This design was run with modified .lib files in place of the original ASAP7 PDK's. Gate delays, capacitances and power were changed (see the excerpt below), so these are not the results of the original ASAP7. The PDK's .lef, .gds and wire RC files are unchanged.

<file path="config.mk">
export PLATFORM = asap7
export DESIGN_NAME = gsm_cmd_sender
export DESIGN_NICKNAME = d
export VERILOG_FILES = /design/src/rtl/gsm_pkg.sv /design/src/rtl/gsm_cmd_rom.sv /design/src/rtl/gsm_cmd_sender.sv
export SDC_FILE = /design/constraint.sdc
export NUM_CORES = 1
export LEC_CHECK = 0
export BC_NLDM_LIB_FILES = /design/modified/asap7sc7p5t_AO_RVT_FF_nldm_211120.lib /design/modified/asap7sc7p5t_INVBUF_RVT_FF_nldm_220122.lib /design/modified/asap7sc7p5t_OA_RVT_FF_nldm_211120.lib /design/modified/asap7sc7p5t_SIMPLE_RVT_FF_nldm_211120.lib /design/modified/asap7sc7p5t_SEQ_RVT_FF_nldm_220123.lib
export BUFFER_PORTS_ARGS = -buffer_cell BUFx2_ASAP7_75t_R
export CAP_MARGIN = 5
export CORE_MARGIN = 1.2
export CORE_UTILIZATION = 55
export CORNER = BC
export DETAILED_ROUTE_END_ITERATION = 16
export PLACE_DENSITY = 0.74
export SLEW_MARGIN = 20
export SYNTH_ARGS = -nofsm -noshare
export SYNTH_HDL_FRONTEND = slang
export SYNTH_SLANG_ARGS = --single-unit
</file>
<file path="constraint.sdc">
# times in ps, capacitances in fF
create_clock -name clk_i -period 480 [get_ports clk_i]
set_clock_uncertainty 5 [all_clocks]
set_input_delay 72 -clock clk_i [delete_from_list [all_inputs] [get_ports clk_i]]
set_output_delay 72 -clock clk_i [all_outputs]
set_load 0.5 [all_outputs]
</file>
<file path="src/rtl/gsm_pkg.sv">
// Shared types and constants for the GSM AT-command sender.
package gsm_pkg;

    typedef enum logic [2:0] {
        StIdle,
        StLoad,
        StStart,
        StData,
        StStop,
        StGap
    } state_e;

    localparam logic [7:0] AT_CR  = 8'h0D;
    localparam logic [7:0] AT_LF  = 8'h0A;
    localparam logic [7:0] CTRL_Z = 8'h1A;

    function automatic int unsigned clog2(input int unsigned value);
        int unsigned r;
        r = 0;
        while ((64'd1 << r) < 64'(value)) begin
            r++;
        end
        return r;
    endfunction

endpackage

</file>
<file path="src/rtl/gsm_cmd_rom.sv">
// Command string table: (channel, byte index) -> {last flag, byte}.
module gsm_cmd_rom import gsm_pkg::*; #(
    parameter int unsigned N_CH    = 3,
    parameter int unsigned MAX_LEN = 32,
    localparam int unsigned CHW    = (N_CH > 1) ? clog2(N_CH) : 1,
    localparam int unsigned IW     = (MAX_LEN > 1) ? clog2(MAX_LEN) : 1
) (
    input  logic [CHW-1:0] ch_i,
    input  logic [IW-1:0]  idx_i,
    output logic           last_o,
    output logic [7:0]     data_o
);

    localparam int unsigned Len0 = 3;
    localparam int unsigned Len1 = 10;
    localparam int unsigned Len2 = 26;

    // Strings are stored first-character-in-MSB.
    localparam logic [8*Len0-1:0] Str0 = {"AT", AT_CR};
    localparam logic [8*Len1-1:0] Str1 = {"AT+CMGF=1", AT_CR};
    localparam logic [8*Len2-1:0] Str2 = {"AT+CMGS=\"+15551234\"", AT_CR, "ALARM", CTRL_Z};

    logic [31:0] ch;
    logic [31:0] idx;

    always_comb begin
        ch     = 32'(ch_i);
        idx    = 32'(idx_i);
        last_o = 1'b1;
        data_o = 8'h00;
        case (ch)
            32'd0: begin
                if (idx < Len0) begin
                    data_o = Str0[8*(Len0-1-idx) +: 8];
                    last_o = (idx == Len0 - 1);
                end
            end
            32'd1: begin
                if (idx < Len1) begin
                    data_o = Str1[8*(Len1-1-idx) +: 8];
                    last_o = (idx == Len1 - 1);
                end
            end
            32'd2: begin
                if (idx < Len2) begin
                    data_o = Str2[8*(Len2-1-idx) +: 8];
                    last_o = (idx == Len2 - 1);
                end
            end
            default: ;
        endcase
    end

endmodule

</file>
<file path="src/rtl/gsm_cmd_sender.sv">
// Latches per-channel triggers, arbitrates by fixed priority and streams the
// selected command string out of an 8N1 UART.
module gsm_cmd_sender import gsm_pkg::*; #(
    parameter int unsigned CLK_HZ   = 50000000,
    parameter int unsigned BAUD     = 9600,
    parameter int unsigned N_CH     = 3,
    parameter int unsigned MAX_LEN  = 32,
    parameter int unsigned GAP_BITS = 10,
    localparam int unsigned CHW     = (N_CH > 1) ? clog2(N_CH) : 1
) (
    input  logic            clk_i,
    input  logic            rst_i,
    input  logic [N_CH-1:0] trig_i,
    input  logic            clr_pending_i,
    output logic            tx_o,
    output logic            busy_o,
    output logic [CHW-1:0]  active_ch_o,
    output logic            msg_done_o,
    output logic [N_CH-1:0] pending_o
);

    localparam int unsigned DIV = CLK_HZ / BAUD;
    localparam int unsigned BW  = clog2(DIV);
    localparam int unsigned IW  = (MAX_LEN > 1) ? clog2(MAX_LEN) : 1;
    localparam int unsigned CW  = clog2((GAP_BITS > 8) ? GAP_BITS : 8);

    localparam logic [BW-1:0] BaudLast = BW'(DIV - 1);
    localparam logic [CW-1:0] GapLast  = CW'(GAP_BITS - 1);
    localparam logic [IW-1:0] IdxLast  = IW'(MAX_LEN - 1);

    state_e          state_q, state_d;
    logic [N_CH-1:0] trig_q;
    logic [N_CH-1:0] pending_q, pending_d;
    logic [CHW-1:0]  ch_q, ch_d;
    logic [IW-1:0]   idx_q, idx_d;
    logic [7:0]      shreg_q, shreg_d;
    logic            last_q, last_d;
    logic [BW-1:0]   baud_q, baud_d;
    logic [CW-1:0]   bit_q, bit_d;
    logic            msg_done_q;

    logic [N_CH-1:0] rise;
    logic [CHW-1:0]  sel;
    logic            grant;
    logic            baud_tick;
    logic            str_end;
    logic            msg_end;
    logic            rom_last;
    logic [7:0]      rom_data;

    gsm_cmd_rom #(
        .N_CH    (N_CH),
        .MAX_LEN (MAX_LEN)
    ) u_rom (
        .ch_i   (ch_q),
        .idx_i  (idx_q),
        .last_o (rom_last),
        .data_o (rom_data)
    );

    assign rise      = trig_i & ~trig_q;
    assign grant     = (state_q == StIdle) && (|pending_q);
    assign baud_tick = (baud_q == BaudLast);
    assign str_end   = last_q || (idx_q == IdxLast);
    assign msg_end   = (state_q == StStop) && baud_tick && str_end;

    always_comb begin
        sel = '0;
        for (int i = int'(N_CH) - 1; i >= 0; i--) begin
            if (pending_q[i]) sel = CHW'(i);
        end
    end

    // A fresh rise overrides both the clear strobe and the grant of its own bit.
    always_comb begin
        pending_d = pending_q;
        if (clr_pending_i) pending_d = '0;
        if (grant) pending_d[sel] = 1'b0;
        pending_d = pending_d | rise;
    end

    always_ff @(posedge clk_i) begin
        if (rst_i) begin
            state_q    <= StIdle;
            trig_q     <= '0;
            pending_q  <= '0;
            ch_q       <= '0;
            idx_q      <= '0;
            shreg_q    <= '0;
            last_q     <= 1'b0;
            baud_q     <= '0;
            bit_q      <= '0;
            msg_done_q <= 1'b0;
        end else begin
            state_q    <= state_d;
            trig_q     <= trig_i;
            pending_q  <= pending_d;
            ch_q       <= ch_d;
            idx_q      <= idx_d;
            shreg_q    <= shreg_d;
            last_q     <= last_d;
            baud_q     <= baud_d;
            bit_q      <= bit_d;
            msg_done_q <= msg_end;
        end
    end

    always_comb begin
        state_d = state_q;
        ch_d    = ch_q;
        idx_d   = idx_q;
        shreg_d = shreg_q;
        last_d  = last_q;
        baud_d  = baud_q;
        bit_d   = bit_q;
        case (state_q)
            StIdle: begin
                baud_d = '0;
                bit_d  = '0;
                if (grant) begin
                    state_d = StLoad;
                    ch_d    = sel;
                    idx_d   = '0;
                end
            end
            StLoad: begin
                shreg_d = rom_data;
                last_d  = rom_last;
                baud_d  = '0;
                bit_d   = '0;
                state_d = StStart;
            end
            StStart: begin
                if (baud_tick) begin
                    baud_d  = '0;
                    state_d = StData;
                end else begin
                    baud_d = baud_q + 1'b1;
                end
            end
            StData: begin
                if (baud_tick) begin
                    baud_d  = '0;
                    shreg_d = {1'b0, shreg_q[7:1]};
                    if (bit_q == CW'(7)) begin
                        bit_d   = '0;
                        state_d = StStop;
                    end else begin
                        bit_d = bit_q + 1'b1;
                    end
                end else begin
                    baud_d = baud_q + 1'b1;
                end
            end
            StStop: begin
                if (baud_tick) begin
                    baud_d = '0;
                    if (str_end) begin
                        state_d = StGap;
                    end else begin
                        idx_d   = idx_q + 1'b1;
                        state_d = StLoad;
                    end
                end else begin
                    baud_d = baud_q + 1'b1;
                end
            end
            StGap: begin
                if (baud_tick) begin
                    baud_d = '0;
                    if (bit_q == GapLast) begin
                        bit_d   = '0;
                        state_d = StIdle;
                    end else begin
                        bit_d = bit_q + 1'b1;
                    end
                end else begin
                    baud_d = baud_q + 1'b1;
                end
            end
            default: state_d = StIdle;
        endcase
    end

    always_comb begin
        tx_o        = 1'b1;
        busy_o      = (state_q != StIdle);
        active_ch_o = ch_q;
        msg_done_o  = msg_done_q;
        pending_o   = pending_q;
        case (state_q)
            StStart: tx_o = 1'b0;
            StData:  tx_o = shreg_q[0];
            default: tx_o = 1'b1;
        endcase
    end

endmodule

</file>
<file path="asap7_excerpts/config.mk">
# Some lines of asap7/config.mk
# The design's config.mk overrides what is set with ?=.
export DONT_USE_CELLS          = *x1p*_ASAP7* *xp*_ASAP7*
export DONT_USE_CELLS          += SDF* ICG*
export MIN_ROUTING_LAYER       ?= M2
export MIN_CLK_ROUTING_LAYER   ?= M4
export MAX_ROUTING_LAYER       ?= M7
</file>
<file path="asap7_excerpts/tech.lef">
# Some lines of asap7/lef/asap7_tech_1x_201209.lef
LAYER M2
  TYPE ROUTING ;
  DIRECTION HORIZONTAL ;
  WIDTH 0.018 ;
  PITCH 0.045 0.036 ;
END M2
LAYER M3
  TYPE ROUTING ;
  DIRECTION VERTICAL ;
  PITCH 0.036 ;
  WIDTH 0.018 ;
END M3
LAYER M4
  TYPE ROUTING ;
  DIRECTION HORIZONTAL ;
  PITCH 0.048 ;
  WIDTH 0.024 ;
END M4
LAYER M5
  TYPE ROUTING ;
  DIRECTION VERTICAL ;
  PITCH 0.048 ;
  WIDTH 0.024 ;
END M5
LAYER M6
  TYPE ROUTING ;
  DIRECTION HORIZONTAL ;
  PITCH 0.064 ;
  WIDTH 0.032 ;
END M6
LAYER M7
  TYPE ROUTING ;
  DIRECTION VERTICAL ;
  PITCH 0.064 ;
  WIDTH 0.032 ;
  TYPE ROUTING ;
  DIRECTION VERTICAL ;
END M7
# Some lines of asap7/lef/asap7sc7p5t_28_R_1x_220121a.lef
SITE asap7sc7p5t
  CLASS CORE ;
  SIZE 0.054 BY 0.270 ;
END asap7sc7p5t
</file>
<file path="asap7_excerpts/setRC.tcl">
# Some lines of asap7/setRC.tcl
# kohm/um and fF/um, for estimates until the routed wires are extracted.
set_layer_rc -layer M2 -resistance 4.62311E-02 -capacitance 1.84542E-01
set_layer_rc -layer M3 -resistance 3.63251E-02 -capacitance 1.53955E-01
set_layer_rc -layer M4 -resistance 2.03083E-02 -capacitance 1.89434E-01
set_layer_rc -layer M5 -resistance 1.93005E-02 -capacitance 1.71593E-01
set_layer_rc -layer M6 -resistance 1.18619E-02 -capacitance 1.76146E-01
set_layer_rc -layer M7 -resistance 1.25311E-02 -capacitance 1.47030E-01
set_wire_rc -signal -resistance 3.23151E-02 -capacitance 1.73323E-01
set_wire_rc -clock -resistance 5.13971E-02 -capacitance 1.44549E-01
</file>
<file path="asap7_excerpts/modified/cells.lib">
/* Modified .lib (not the original ASAP7 values) */
/* Excerpt of the modified library that the flow read. It holds, for a selection of cell families,
   the type with the most total area after synthesis of the first run. Some cells of the worst setup
   path after synthesis of the first run are included. Delay tables are given for some arcs of that
   path, cut to the rows and columns near its slews and loads. Of an arc's conditions, only those
   that set its delay on the path are kept. The other tables are samples, cut to their first index
   points. Units and nominal conditions, the same in each file, are given once. Other cells,
   attributes and tables are omitted. */
/* /design/modified/asap7sc7p5t_AO_RVT_FF_nldm_211120.lib (modified) */
library (asap7sc7p5t_AO_RVT_FF_nldm_211120) {
  delay_model : table_lookup;
  capacitive_load_unit (1,ff);
  leakage_power_unit : "1pW";
  time_unit : "1ps";
  voltage_unit : "1V";
  nom_voltage : 0.77;
  lu_table_template (delay_template_7x7_x1) {
    variable_1 : input_net_transition;
    variable_2 : total_output_net_capacitance;
  }
  power_lut_template (power_template_7x7_x1) {
    variable_1 : input_transition_time;
    variable_2 : total_output_net_capacitance;
  }
  cell (AO21x1_ASAP7_75t_R) {
    area : 0.08748;
    leakage_power () {
      value : 98.4181;
    }
    pin (Y) {
      direction : output;
      function : "(A1 * A2) + (B)";
      max_capacitance : 46.08;
      timing () {
        related_pin : "A1";
        timing_sense : positive_unate;
        timing_type : combinational;
        cell_rise (delay_template_7x7_x1) {
          index_1 ("5, 10, 20");
          index_2 ("0.72, 1.44, 2.88");
          values ( \
            "15.8741, 18.8025, 24.0478", \
            "17.0044, 19.9376, 25.1759", \
            "18.8758, 21.8627, 27.1567" \
          );
        }
      }
      internal_power () {
        related_pin : "B";
        when : "(!A1 * !A2)";
        rise_power (power_template_7x7_x1) {
          index_1 ("5, 10, 20");
          index_2 ("0.72, 1.44");
          values ( \
            "0.158195, 0.165637", \
            "0.150599, 0.156723", \
            "0.146152, 0.151703" \
          );
        }
      }
    }
    pin (A1) {
      direction : input;
      capacitance : 0.613808;
    }
    pin (A2) {
      direction : input;
      capacitance : 0.627831;
    }
    pin (B) {
      direction : input;
      capacitance : 0.628118;
    }
  }
}
/* /design/modified/asap7sc7p5t_INVBUF_RVT_FF_nldm_220122.lib (modified) */
library (asap7sc7p5t_INVBUF_RVT_FF_nldm_211120) {
  lu_table_template (delay_template_7x7_x1) {
    variable_1 : input_net_transition;
    variable_2 : total_output_net_capacitance;
  }
  cell (BUFx2_ASAP7_75t_R) {
    area : 0.0729;
    leakage_power () {
      value : 93.9369;
    }
    pin (Y) {
      direction : output;
      function : "A";
      max_capacitance : 92.16;
      timing () {
        related_pin : "A";
        timing_sense : positive_unate;
        timing_type : combinational;
        cell_fall (delay_template_7x7_x1) {
          index_1 ("40, 80");
          index_2 ("5.76, 11.52, 23.04");
          values ( \
            "27.4305, 33.9995, 46.6739", \
            "33.9283, 40.6792, 53.3199" \
          );
        }
      }
    }
    pin (A) {
      direction : input;
      capacitance : 0.513567;
    }
  }
  cell (INVx1_ASAP7_75t_R) {
    area : 0.04374;
    leakage_power () {
      value : 31.6377;
    }
    pin (Y) {
      direction : output;
      function : "!A";
      max_capacitance : 46.08;
      timing () {
        related_pin : "A";
        timing_sense : negative_unate;
        timing_type : combinational;
        cell_rise (delay_template_7x7_x1) {
          index_1 ("5, 10, 20, 40");
          index_2 ("0.72, 1.44");
          values ( \
            "8.33986, 11.511", \
            "10.7132, 14.2113", \
            "14.0719, 18.7185", \
            "18.7638, 24.9256" \
          );
        }
      }
    }
    pin (A) {
      direction : input;
      capacitance : 0.567484;
    }
  }
}
/* /design/modified/asap7sc7p5t_OA_RVT_FF_nldm_211120.lib (modified) */
library (asap7sc7p5t_OA_RVT_FF_nldm_211120) {
  lu_table_template (delay_template_7x7_x1) {
    variable_1 : input_net_transition;
    variable_2 : total_output_net_capacitance;
  }
  cell (OA211x2_ASAP7_75t_R) {
    area : 0.11664;
    leakage_power () {
      value : 113.166;
    }
    pin (Y) {
      direction : output;
      function : "(A1 * B * C) + (A2 * B * C)";
      max_capacitance : 92.16;
      timing () {
        related_pin : "C";
        timing_sense : positive_unate;
        timing_type : combinational;
        when : "(A1 * A2 * B)";
        cell_fall (delay_template_7x7_x1) {
          index_1 ("5, 10, 20");
          index_2 ("1.44, 2.88");
          values ( \
            "44.5157, 49.2789", \
            "47.0198, 51.8048", \
            "52.4001, 57.1932" \
          );
        }
      }
    }
    pin (A1) {
      direction : input;
      capacitance : 0.579048;
    }
    pin (A2) {
      direction : input;
      capacitance : 0.610348;
    }
    pin (B) {
      direction : input;
      capacitance : 0.467608;
    }
    pin (C) {
      direction : input;
      capacitance : 0.478569;
    }
  }
}
/* /design/modified/asap7sc7p5t_SIMPLE_RVT_FF_nldm_211120.lib (modified) */
library (asap7sc7p5t_SIMPLE_RVT_FF_nldm_250407) {
  lu_table_template (delay_template_7x7) {
    variable_1 : input_net_transition;
    variable_2 : total_output_net_capacitance;
  }
  power_lut_template (power_template_7x7) {
    variable_1 : input_transition_time;
    variable_2 : total_output_net_capacitance;
  }
  cell (AND3x1_ASAP7_75t_R) {
    area : 0.08748;
    cell_leakage_power : 112.199;
    leakage_power () {
      value : 112.199;
    }
    pin (Y) {
      direction : output;
      function : "(A * B * C)";
      max_capacitance : 46.08;
      timing () {
        related_pin : "A";
        timing_sense : positive_unate;
        timing_type : combinational;
        cell_rise (delay_template_7x7) {
          index_1 ("5, 10");
          index_2 ("0.72, 1.44, 2.88");
          values ( \
            "14.2706, 16.59, 20.5504", \
            "15.4083, 17.7147, 21.669" \
          );
        }
      }
      internal_power () {
        related_pin : "C";
        rise_power (power_template_7x7) {
          index_1 ("5, 10");
          index_2 ("0.72, 1.44, 2.88");
          values ( \
            "0.412822, 0.424033, 0.437562", \
            "0.40065, 0.411739, 0.42531" \
          );
        }
      }
    }
    pin (A) {
      direction : input;
      capacitance : 0.516124;
    }
    pin (B) {
      direction : input;
      capacitance : 0.483833;
    }
    pin (C) {
      direction : input;
      capacitance : 0.509879;
    }
  }
  cell (MAJx2_ASAP7_75t_R) {
    area : 0.13122;
    cell_leakage_power : 153.564;
    leakage_power () {
      value : 153.564;
    }
    pin (Y) {
      direction : output;
      function : "(A * B) + (A * C) + (B * C)";
      max_capacitance : 92.16;
      timing () {
        related_pin : "A";
        timing_sense : positive_unate;
        timing_type : combinational;
        cell_rise (delay_template_7x7) {
          index_1 ("5, 10");
          index_2 ("1.44, 2.88, 5.76");
          values ( \
            "20.095, 23.2039, 28.5224", \
            "21.8414, 24.9456, 30.2512" \
          );
        }
      }
    }
    pin (A) {
      direction : input;
      capacitance : 0.719497;
    }
    pin (B) {
      direction : input;
      capacitance : 1.36326;
    }
    pin (C) {
      direction : input;
      capacitance : 1.174;
    }
  }
  cell (NAND2x1_ASAP7_75t_R) {
    area : 0.08748;
    cell_leakage_power : 93.4692;
    leakage_power () {
      value : 93.4692;
    }
    pin (Y) {
      direction : output;
      function : "(!A) + (!B)";
      max_capacitance : 46.08;
      timing () {
        related_pin : "A";
        timing_sense : negative_unate;
        timing_type : combinational;
        cell_rise (delay_template_7x7) {
          index_1 ("5, 10");
          index_2 ("0.72, 1.44, 2.88");
          values ( \
            "8.76308, 11.0256, 15.4237", \
            "10.6152, 12.8913, 17.3193" \
          );
        }
      }
    }
    pin (A) {
      direction : input;
      capacitance : 0.852394;
    }
    pin (B) {
      direction : input;
      capacitance : 0.853634;
    }
  }
  cell (NOR2x1_ASAP7_75t_R) {
    area : 0.08748;
    cell_leakage_power : 84.8649;
    leakage_power () {
      value : 84.8649;
    }
    pin (Y) {
      direction : output;
      function : "(!A * !B)";
      max_capacitance : 46.08;
      timing () {
        related_pin : "A";
        timing_sense : negative_unate;
        timing_type : combinational;
        cell_rise (delay_template_7x7) {
          index_1 ("5, 10");
          index_2 ("0.72, 1.44");
          values ( \
            "7.96274, 10.1797", \
            "9.39302, 11.6807" \
          );
        }
      }
    }
    pin (A) {
      direction : input;
      capacitance : 0.969602;
    }
    pin (B) {
      direction : input;
      capacitance : 0.982729;
    }
  }
  cell (OR3x1_ASAP7_75t_R) {
    area : 0.08748;
    cell_leakage_power : 71.3506;
    leakage_power () {
      value : 71.3506;
    }
    pin (Y) {
      direction : output;
      function : "(A) + (B) + (C)";
      max_capacitance : 46.08;
      timing () {
        related_pin : "A";
        timing_sense : positive_unate;
        timing_type : combinational;
        cell_rise (delay_template_7x7) {
          index_1 ("5, 10, 20");
          index_2 ("0.72, 1.44");
          values ( \
            "10.5847, 12.7901", \
            "12.0757, 14.2839", \
            "14.1124, 16.3524" \
          );
        }
      }
    }
    pin (A) {
      direction : input;
      capacitance : 0.705991;
    }
    pin (B) {
      direction : input;
      capacitance : 0.662242;
    }
    pin (C) {
      direction : input;
      capacitance : 0.697969;
    }
  }
  cell (XNOR2x2_ASAP7_75t_R) {
    area : 0.16038;
    cell_leakage_power : 242.353;
    leakage_power () {
      value : 242.353;
    }
    pin (Y) {
      direction : output;
      function : "(A * B) + (!A * !B)";
      max_capacitance : 92.16;
      timing () {
        related_pin : "A";
        timing_sense : non_unate;
        timing_type : combinational;
        cell_rise (delay_template_7x7) {
          index_1 ("5, 10");
          index_2 ("1.44, 2.88, 5.76");
          values ( \
            "35.25, 39.1046, 46.0249", \
            "37.2142, 41.0779, 47.9913" \
          );
        }
      }
    }
    pin (A) {
      direction : input;
      capacitance : 1.10388;
    }
    pin (B) {
      direction : input;
      capacitance : 1.03463;
    }
  }
}
/* /design/modified/asap7sc7p5t_SEQ_RVT_FF_nldm_220123.lib (modified) */
library (asap7sc7p5t_SEQ_RVT_FF_nldm_220123) {
  lu_table_template (delay_template_7x7) {
    variable_1 : input_net_transition;
    variable_2 : total_output_net_capacitance;
  }
  power_lut_template (passive_power_template_7x1) {
    variable_1 : input_transition_time;
  }
  cell (DFFHQNx1_ASAP7_75t_R) {
    area : 0.2916;
    leakage_power () {
      value : 229.061;
    }
    pin (QN) {
      direction : output;
      function : "IQN";
      max_capacitance : 46.08;
      timing () {
        related_pin : "CLK";
        timing_sense : non_unate;
        timing_type : rising_edge;
        cell_rise (delay_template_7x7) {
          index_1 ("5, 10");
          index_2 ("1.44, 2.88, 5.76");
          values ( \
            "35.9736, 41.2569, 50.1", \
            "37.4607, 42.75, 51.613" \
          );
        }
      }
    }
    pin (CLK) {
      direction : input;
      capacitance : 0.563771;
      internal_power () {
        when : "(!D * !QN)";
        fall_power (passive_power_template_7x1) {
          index_1 ("5, 10, 20");
          values ( \
            "0.744537, 0.738527, 0.733178" \
          );
        }
      }
    }
    pin (D) {
      direction : input;
      capacitance : 0.671058;
    }
    ff (IQN,IQNN) {
      clocked_on : "CLK";
      next_state : "!D";
    }
  }
}
</file>
Results with the modified .lib:
======== Word-level counts from Yosys, hierarchy flattened ========
Cells that the tools add are included.
operators by class
  add/subtract/negate cells ............... 6
  magnitude comparators ................... 5
  equality and inequality tests ........... 22
  shift-type cells ........................ 3
  muxes and demuxes ....................... 38
  bitwise gates (word level) .............. 5
  reductions and logical operators ........ 20
operators with widths
  kind                                                                            count
  208-bit by 33-bit indexed part select with 8-bit output (first input constant)  1
  80-bit by 33-bit indexed part select with 8-bit output (first input constant)   1
  24-bit by 33-bit indexed part select with 8-bit output (first input constant)   1
  8-bit 2-to-1 mux                                                                4
  3-bit 2-to-1 mux                                                                10
  13-bit one-hot mux with 2 select lines                                          1
  8-bit one-hot mux with 3 select lines                                           1
  3-bit one-hot mux with 6 select lines                                           1
  4-bit 2-to-1 mux                                                                4
  2-bit != test (second input constant)                                           8
  8-bit one-hot mux with 2 select lines                                           1
  5-bit 2-to-1 mux                                                                3
  13-bit by 1-bit adder with 13-bit output (second input constant)                1
  13-bit equality test (second input constant)                                    1
  13-bit 2-to-1 mux                                                               1
  4-bit one-hot mux with 3 select lines                                           1
  5-bit equality test (second input constant)                                     2
  5-bit one-hot mux with 2 select lines                                           1
  7-bit AND reduction                                                             1
  3-bit AND                                                                       2
  3-bit by 2-bit equality test with 1-bit output (second input constant)          2
  3-bit equality test (second input constant)                                     2
  2-bit 2-to-1 mux                                                                3
  3-bit inverter                                                                  2
  34 further kinds                                                                44
word-level totals
  bits in registers ....................... 43
  output and inout port bits .............. 8
  logic and storage cells ................. 109

======== Logic depth before layout (Yosys ltp) ========
Gate-level depths: netlist of the first run.
  depth in word-level cells ............... 11
  mapped depth ............................ 8
  gate-level depth less buffers ........... 6

======== Modules after synthesis ========
From an unflattened synthesis of the first run, not the netlist that was laid out.
second synthesis, totals
  cell total of the unflattened synthesis .. 362
  area, all modules ....................... 42.821 µm²
by module, submodules not included
  module          times used  cells each  area each (µm²)  seq. area each (µm²)
  gsm_cmd_sender  1           260         32.178           12.539
  gsm_cmd_rom     1           102         10.643           0.000

======== Least setup slack after synthesis of the first run ========
OpenSTA, ideal clock, no wires.
  path kind ............................... register to output
  start point ............................. reg state_q[1]
  end point ............................... out tx_o
  arrival ................................. 167.3 ps
  required time ........................... 403.0 ps
  path slack .............................. 235.7 ps
  stages on the path, launching flop included .. 5
  cells stage by stage .................... DFFHQNx1 INVx1 BUFx2 OA211x2 INVx1
on the way
  longest elaborated chain between the ends .. 2
  elaborated cells between the ends (all ways) .. 3
ends and longest elaborated chain
  element                                         RTL line               RTL
  from (decl)                                     gsm_cmd_sender.sv:31   state_e state_q, state_d;
  from (signal assigned)                          gsm_cmd_sender.sv:84   state_q <= StIdle;
  from (signal assigned)                          gsm_cmd_sender.sv:95   state_q <= state_d;
  3-bit by 2-bit equality test with 1-bit output  gsm_cmd_sender.sv:191  case (state_q)
  1-bit one-hot mux with 2 select lines *         gsm_cmd_sender.sv:191
  to (decl)                                       gsm_cmd_sender.sv:15   output logic tx_o,
Every way passes the cells marked *; elsewhere a longest branch is shown, timed or not.

======== Final worst setup path of the first run ========
Ends and elaborated chain as after synthesis.

======== Use of the excerpt's cells after synthesis of the first run ========
cells by type
  cell                           count  total area (µm²)
  DFFHQNx1                       42     12.247
  AND3x1                         29     2.537
  AO21x1                         28     2.449
  NAND2x1                        26     2.274
  OA211x2                        17     1.983
  OR3x1                          21     1.837
  NOR2x1                         19     1.662
  BUFx2                          21     1.531
  INVx1                          24     1.050
  XNOR2x2                        4      0.642
  MAJx2                          2      0.262
  types not in the excerpt (30)  133    15.324
  total                          366    43.798

======== Slew, load and delay along the worst setup path after synthesis of the first run ========
OpenSTA, ideal clock, no wires.
start of the path
  path kind ............................... register to output
  launch clock arrival .................... 0.0 ps
arcs
  cell      arc      edge in and out  input slew (ps)  load (fF)  arc delay (ps)
  DFFHQNx1  CLK->QN  rise->rise       0.0              4.57       45.0
  INVx1     A->Y     rise->fall       34.3             3.94       33.1
  BUFx2     A->Y     fall->fall       42.5             6.76       29.0
  OA211x2   C->Y     fall->fall       19.3             0.57       49.1
  INVx1     A->Y     fall->rise       14.8             0.50       11.1
at the end point
  arrival ................................. 167.3 ps
  required time ........................... 403.0 ps
  path slack .............................. 235.7 ps

Results with the modified .lib:
==> run metrics, run 1 <==
r2r worst-path depth 5; core area 76.5 um^2; Post-CTS Setup Bufs 0; total power 0.514 mW; syn avg cell area ~0.12 um^2; Final Cycle Share roughly 73%; io pins 14; worst hold path type in2reg; die height between 10 and 15 um; H-tree depth 2; Slew Limit Fails 0; Peak VDD IR 2.92 mV; WL final roughly 800 um; Place WS ~150 ps; most frequent cell after synthesis DFFHQNx1; CTS resizes 0; Main synth FF type DFFHQNx1; largest fanout on the critical path 15; final instance count without filler cells 425; GP Congestion 0.564; Reg clk slew, reported paths 35 ps; synthesized area 43.8 um^2; Site Rows 32; min setup slack post-route 130 ps; Placed Cells 417; Synth top area share 28.0%; PortBufs 13; pin count of the biggest net entering global routing 26; RSZ-0062 raised after global routing false; Synth top cells by count DFFHQNx1 (42), AND3x1 (29), AO21x1 (28); Worst setup SP type flip-flop; Vias roughly 3300; Yosys cell types 41; WP data required just over 400 ps; clk sink count 42; Final TNS setup 0 ps; FMAX 2860 MHz; Syn Inst Count 366; Die Area 128 um^2; worst relative slew slack between 50% and 60%; Overall Global Routing Usage ~7.9%; # diodes 0; P_leak 38.3 nW; Hold Path Depth 2; Power Dens Cells 11300 mW/mm^2; Mapped Nets between 300 and 400; fin crit period roughly 350 ps; yosys warns 1; drt drc 0; Synth async-reset ratio 0%; Area Growth Syn to Fin 4.26%; CTS Hold Bufs 0; vias in the first global route 2846; Seq cells post-synth 42; critical path class reg2out; Nets 366; clock buffer depth 2; final setup vio count 0; sequential area share after synthesis between 20% and 30%; WHS 33.8 ps; Setup crit end kind primary output; root buf cell BUFx2; final hold vios 0; drt first pass iters 4; vias per inst 7.71; share of layout cells above drive strength 1 29.6%; Starting Density 57.2%; total gr overflow 0; HPWL Detailed 589 um; Final ANT Viol Nets 0; CTS buffer count 5; Die X 11.3 um; slew of the pin with the lowest slew margin ~140 ps; CP Data Arrival Time 273 ps; outcome finished, final reports clean; Max Cap Viol 0; TritonCTS clock tree built; first-pass GRT wire length 1330 um; Iteration-0 DRC Markers 78; ranking of synthesized cells by area DFFHQNx1 (28%), AND3x1 (5.8%), AO21x1 (5.6%); Routed wire per std cell 1.92 um; leading area contributor after synthesis DFFHQNx1; clock latency on the worst-skew pair approximately 40 ps
==> report_power, final <==
| group | leakage, nW | total [mW] | internal, mW | switching [mW] |
|---|---|---|---|---|
| registers | 10.4 | 0.195 | 0.163 | 0.0319 |
| logic | 27.3 | 0.237 | 0.119 | 0.118 |
| clock network | 0.517 | 0.0818 | 0.0279 | 0.0539 |
| total | 38.3 | 0.514 | 0.310 | 0.204 |
==> registers in the layout (all words and copies together), names as in the netlist, 2 cells and up <==
signal       cells
baud_q          13
shreg_q          7
idx_q            5
bit_q            4
pending_o        3
state_q          3
trig_q           3
active_ch_o      2
==> area by class of cell <==
type	instances	area, um^2
clock inverter	3	0.773
timing repair buffer	16	1.21
multi-input combinational	267	27.9
inverter	28	1.28
fill	426	30.9
clock buffer	5	0.365
sequential	42	12.2
tap	64	1.87
==> placed cells by master, fill, tap and decap left out, types with 7 or more instances in the layout <==
master,Yosys,final
AOI21x1,10,10
OR3x1,21,21
OAI21x1,7,7
BUFx2,21,18
AND3x1,29,29
AO32x1,9,9
OA21x2,15,15
DFFHQNx1,42,42
OA211x2,17,17
INVx1,24,24
NOR2x1,19,19
AND4x1,7,7
AND2x2,18,18
AO21x1,28,28
AO221x1,8,8
NAND2x1,26,26
OR2x2,12,12
==> critical path, cell delays in order (launching register included) <==
cell	delay, ps
DFFHQNx1	74
INVx1	54
OA211x2	78
INVx1	13
BUFx2	13
==> kinds of logic after synthesis <==
logic type      after synthesis  synth area share [%]
compound gates              107                  27.9
xor+xnor                      8                  3.00
fa+ha+maj                     2                 0.599
buf+inv                      57                  8.29
flops                        42                  28.0
simple gates                150                  32.2
==> routing by layer <==
metal | vias up | wire length (um) | track usage, %
M4 | 9 | 83 | 2.36
M2 | 1795 | 348 | 20.2
M7 | - | 0 | 0
M5 | 0 | 5 | 0.992
M6 | 0 | 0 | 0
M3 | 171 | 380 | 14.6
M1 | 1302 | - | -
==> metrics by stage <==
stage | area [um^2] | utilization (%)
after CTS | 45.7 | 59.7
after floorplan | 43.8 | -
after global placement | 44.5 | 58.2
after detailed placement | 44.5 | 58.2
final | 45.7 | 59.7
after global routing | 45.7 | 59.7
==> path summary, 6_finish.rpt <==
kind	startpoint	end	slack, ps
max	state_q[1]	tx_o	130
min	trig_i[2]	trig_q[2]	34
max reg2reg	idx_q[4]	shreg_q[3]	142
min reg2reg	trig_q[2]	pending_o[2]	35
Power figures use the tool's default switching activity.
==> inputs of run 2 (changes only) <==
Settings changed: ABC_AREA set to 1, PLACE_DENSITY 0.74 to 0.77.
Clock period 480 ps to 310 ps, I/O delays scaled along.
Results with the modified .lib:
==> run metrics, run 2 <==
Starting Density 57.8%; Final TNS setup 0 ps; io pins 14; Peak VDD IR 4.64 mV; Area Growth Syn to Fin 6.32%; WP data required approximately 330 ps; ranking of synthesized cells by area DFFHQNx1 (27%), NAND2x1 (14%), AND3x1 (6.8%); fin util 61.5%; worst relative slew slack around 62%; Main synth FF type DFFHQNx1; H-tree depth 2; max reg flops 13; Overall Global Routing Usage ~7.2%; internal power about 0.55 mW; Slew Limit Fails 0; capturing point of the worst reg2reg path shreg_q[1]; Seq cells post-synth 42; total gr overflow 0; vias in the first global route 2919; r2r worst-path depth 12; pin count of the biggest net entering global routing 20; clock latency on the worst-skew pair around 40 ps; syn avg cell area 0.110 um^2; FMAX 3900 MHz; clock buffer depth 2; drt first pass iters 4; most frequent cells in the layout NAND2x1 (73), INVx1 (55), DFFHQNx1 (42); final setup vio count 0; largest fanout on the critical path 7; Setup crit end kind flip-flop; Hold Path Depth 2; Sw Ratio 35.6%; core area 77.4 um^2; Site Rows 32; combinational share of power 43.1%; fin crit period roughly 260 ps; Power Dens Cells about 18000 mW/mm^2; power share of the clock group 22.6%; share of layout cells above drive strength 1 roughly 21%; largest reg by FF count baud_q; final hold vios 0; hold_sp trig_i[2]; Reg clk slew, reported paths 32 ps; GP Congestion around 0.61; Die Area 130 um^2; total power 0.846 mW; Iteration-0 DRC Markers 46; leading area contributor after synthesis DFFHQNx1; Max Cap Viol 0; CTS buffer count 5; slew of the pin with the lowest slew margin about 120 ps; Synth async-reset ratio 0%; Yosys cell types 34; number of fill cells in the layout 428; Sw Pwr approximately 0.3 mW; Die X 11.4 um; Flop pwr share 34.3%; CTS resizes 0; Synth top cells by count NAND2x1 (73), INVx1 (55), DFFHQNx1 (42); Nets about 420; TritonCTS clock tree built; die height roughly 11 um; vias per inst 6.56; Worst setup SP type flip-flop; sequential area share after synthesis 27.4%; worst hold path type in2reg; CTS Hold Bufs 0; PortBufs 13; synthesized area between 40 and 50 um^2; P_leak 41.8 nW; Synth top area share 27.4%; Post-CTS Setup Bufs 0; Routed wire per std cell 1.62 um; Regs by FF count baud_q (13), shreg_q (7), idx_q (5); critical path class reg2reg; CP Data Arrival Time 279 ps; drt drc 0; clk sink count 42; R2R Setup Slk approximately 53 ps; HPWL Detailed 602 um; Syn Inst Count 406; first-pass GRT wire length approximately 1300 um; Final ANT Viol Nets 0; Min-Delay Endpoint trig_q[2]; outcome finished, final reports clean; root buf cell BUFx2; # diodes 0; Vias 3135; leading cell type in the layout, fill and taps excluded NAND2x1; Final Cycle Share 82.8%; WL final 774 um; yosys warns 1; most frequent cell after synthesis NAND2x1; RSZ-0062 raised after global routing false; RR Startpoint idx_q[3]; Mapped Nets 412
[run 2: per-stage QoR]
| step | std cells | cell area [um^2] | setup slack, ps | hold WS [ps] |
|---|---|---|---|---|
| 6_report | 478 | 47.6 | 53.3 | 9.65 |
| 5_1_grt | 478 | 47.6 | 40.6 | 8.21 |
| 4_1_cts | 478 | 47.6 | 54.6 | 9.23 |
| 3_5_place_dp | 470 | 46.3 | 55.6 | 32.6 |
| 3_3_place_gp | 470 | 46.3 | 58.9 | 32.8 |
| 2_1_floorplan | 406 | 44.8 | 92.0 | 31.5 |
[run 2: critical path: stages (launching register included)]
cell,delay (ps)
DFFHQNx1,64
INVx2,28
NAND2x2,28
NAND2x2,18
INVx4,17
NAND2x1,9
NAND2x1,10
NAND2x1,8
NAND2x1,9
NAND2x1,8
NAND2x1,12
NAND2x1,10
AOI21x1,12
[run 2: worst max-delay path by stage]
stage	cells after the start	endpoint	start	slack [ps]
2_1_floorplan	9	state_q[2]	state_q[0]	92
3_3_place_gp	4	baud_q[0]	rst_i	59
3_5_place_dp	4	baud_q[0]	rst_i	56
4_1_cts	7	shreg_q[3]	state_q[2]	55
5_1_grt	12	shreg_q[1]	idx_q[3]	41
6_report	12	shreg_q[1]	idx_q[3]	53
[run 2: cell families after synthesis]
| group | Yosys count | share of synthesized area (%) |
|---|---|---|
| buffers and inverters | 83 | 10.6 |
| flip-flops | 42 | 27.4 |
| AND/OR/NAND/NOR | 190 | 39.8 |
| XOR/XNOR | 1 | 0.358 |
| AO/OA/AOI/OAI | 90 | 21.8 |
[run 2: cell type report]
| type | instances | area (um^2) | share of cell area [%] |
|---|---|---|---|
| clock inverters | 1 | 0.321 | 0.674 |
| repair buffers | 14 | 1.04 | 2.17 |
| inverters | 69 | 3.37 | 7.08 |
| flip-flops and latches | 42 | 12.2 | 25.7 |
| clock buffers | 7 | 1.01 | 2.11 |
| multi-input cells | 281 | 27.8 | 58.3 |
| well taps | 64 | 1.87 | 3.92 |
[run 2: power groups by stage]
| stage | Combinational [mW] | Sequential, mW | Clock [mW] |
|---|---|---|---|
| final | 0.365 | 0.291 | 0.191 |
| after detailed placement | 0.363 | 0.299 | 0 |
| after CTS | 0.364 | 0.290 | 0.191 |
| after global routing | 0.382 | 0.293 | 0.197 |
| after global placement | 0.362 | 0.299 | 0 |
| after floorplan | 0.353 | 0.286 | 0 |
[run 2: metal layers]
metal | wire length (um) | global-route usage, % | vias up | share of wire (%)
M1 | - | - | 1326 | -
M2 | 338 | 18.2 | 1642 | 44
M3 | 351 | 13.4 | 163 | 45
M4 | 78 | 1.85 | 4 | 10
M5 | 6 | 1.20 | 0 | 0.78
M6 | 0 | 0 | 0 | 0
M7 | 0 | 0 | - | 0
==> inputs of run 3 (changes only) <==
Settings changed: PLACE_DENSITY 0.77 to 0.74.
Clock period 310 ps to 240 ps, I/O delays scaled along.
Results with the modified .lib:
==> run metrics, run 3 (synthesis gave the netlist of run 2 again) <==
fin crit period 232 ps; CP Data Arrival Time 255 ps; Nets 441; pin count of the biggest net entering global routing 14; Worst setup startpoint idx_q[1]; slew of the pin with the lowest slew margin 55.4 ps; root buf cell BUFx2; largest fanout on the critical path 6; GP Congestion 0.629; number of fill cells in the layout 443; H-tree depth 2; vias in the first global route slightly below 3000; hold_sp rst_i; total gr overflow 0; critical path class reg2reg; Setup crit end kind flip-flop; Slew Limit Fails 0; WP data required 262 ps; M4 wire len 71 um; # diodes 0; final hold vios 0; most frequent cells in the layout NAND2x1 (72), INVx1 (55), DFFHQNx1 (39); io pins 14; Area Growth Syn to Fin 9.12%; PortBufs 13; Place WS 9.15 ps; wl on M2 336 um; clk sink count 42; Reg clk slew, reported paths 31 ps; CTS buffer count 5; RR Startpoint idx_q[1]; largest reg by FF count baud_q; Highest Signal Layer M5; worst relative slew slack 82.7%; share of layout cells above drive strength 1 25.5%; Final ANT Viol Nets 0; Iteration-0 DRC Markers 84; die height between 10 and 15 um; clock latency on the worst-skew pair roughly 40 ps; first-pass GRT wire length 1310 um; Overall Global Routing Usage 7.33%; clock buffer depth 2; M3 wire length 372 um; total power 1.02 mW; final setup vio count 0; FMAX 4310 MHz; WL final 789 um; min setup slack post-route 7.76 ps; Die X 11.4 um; worst hold path type in2reg; Vias roughly 3300; RSZ-0062 raised after global routing false; core area between 70 and 80 um^2; Routed wire per std cell ~1.6 um; Final Cycle Share about 97%; Final TNS setup 0 ps; Max Cap Viol 0; Power Dens Cells between 20000 and 25000 mW/mm^2; outcome finished, final reports clean; Die Area 130 um^2; vias per inst 6.57; TritonCTS clock tree built; max reg flops 13; drt first pass iters 4; Post-Layout Inst Area roughly 49 um^2; Regs by FF count baud_q (13), shreg_q (7), idx_q (5); HPWL Detailed 623 um; Worst setup SP type flip-flop; drt drc 0; Site Rows 32; leading cell type in the layout, fill and taps excluded NAND2x1; Peak VDD IR 6.03 mV; dpl cell area approximately 48 um^2; P_leak 44.0 nW; Starting Density about 58%
run 3: final timing paths:
check	endpoint	slack (ps)	cells past startpoint
worst max-delay path	shreg_q[2]	8	11
worst min-delay path	idx_q[1]	7	2
worst max register to register	shreg_q[2]	8	11
worst min register to register	pending_o[0]	32	1
run 3: cell type report:
class                   instances  area [um^2]  share of cell area, %
flip-flops and latches         42         12.3                   25.2
well taps                      64         1.87                   3.82
repair buffers                 36         2.92                   5.97
clock inverters                 3        0.233                  0.477
clock buffers                   5        0.365                  0.746
multi-input cells             281         27.8                   56.9
inverters                      69         3.37                   6.89
run 3: report_power, final:
group,total (mW),switching [mW],internal [mW]
clock,0.147,0.0993,0.0475
sequential,0.368,0.0385,0.330
combinational,0.510,0.252,0.258
run 3: repair_timing:
item / 4_1_cts / 5_1_grt
setup buffers: 0 / 1
hold buffers: 1 / 2
resized for setup: 0 / 4
endpoints found under the hold margin: 1 / 2
setup endpoints to repair: 0 / 7
run 3: per-stage QoR:
| stage | hold slack (ps) | cells | utilization, % |
|---|---|---|---|
| floorplan | 31.5 | 406 | - |
| global placement | 32.5 | 488 | 61.8 |
| detailed placement | 33.1 | 488 | 61.8 |
| CTS | 0.203 | 497 | 62.7 |
| global route | 4.58 | 500 | 63.1 |
| finish | 7.29 | 500 | 63.1 |
run 3: per-layer routing:
layer	vias up	track usage, %
M3	176	14.1
M1	1370	-
M4	9	2.03
M7	-	0
M6	0	0
M5	0	1.24
M2	1729	18.1
run 3: worst max-delay path, cell delays in order (launching register included):
cell and delay (ps):
DFFHQNx2 56, NAND2x2 23, NAND2x2 18, NAND2x2 25
NOR2x1 17, AOI21x1 15, NAND2x1 9, NAND2x1 11
NAND2x1 8, NAND2x1 11, NAND2x1 9, AOI21x1 12
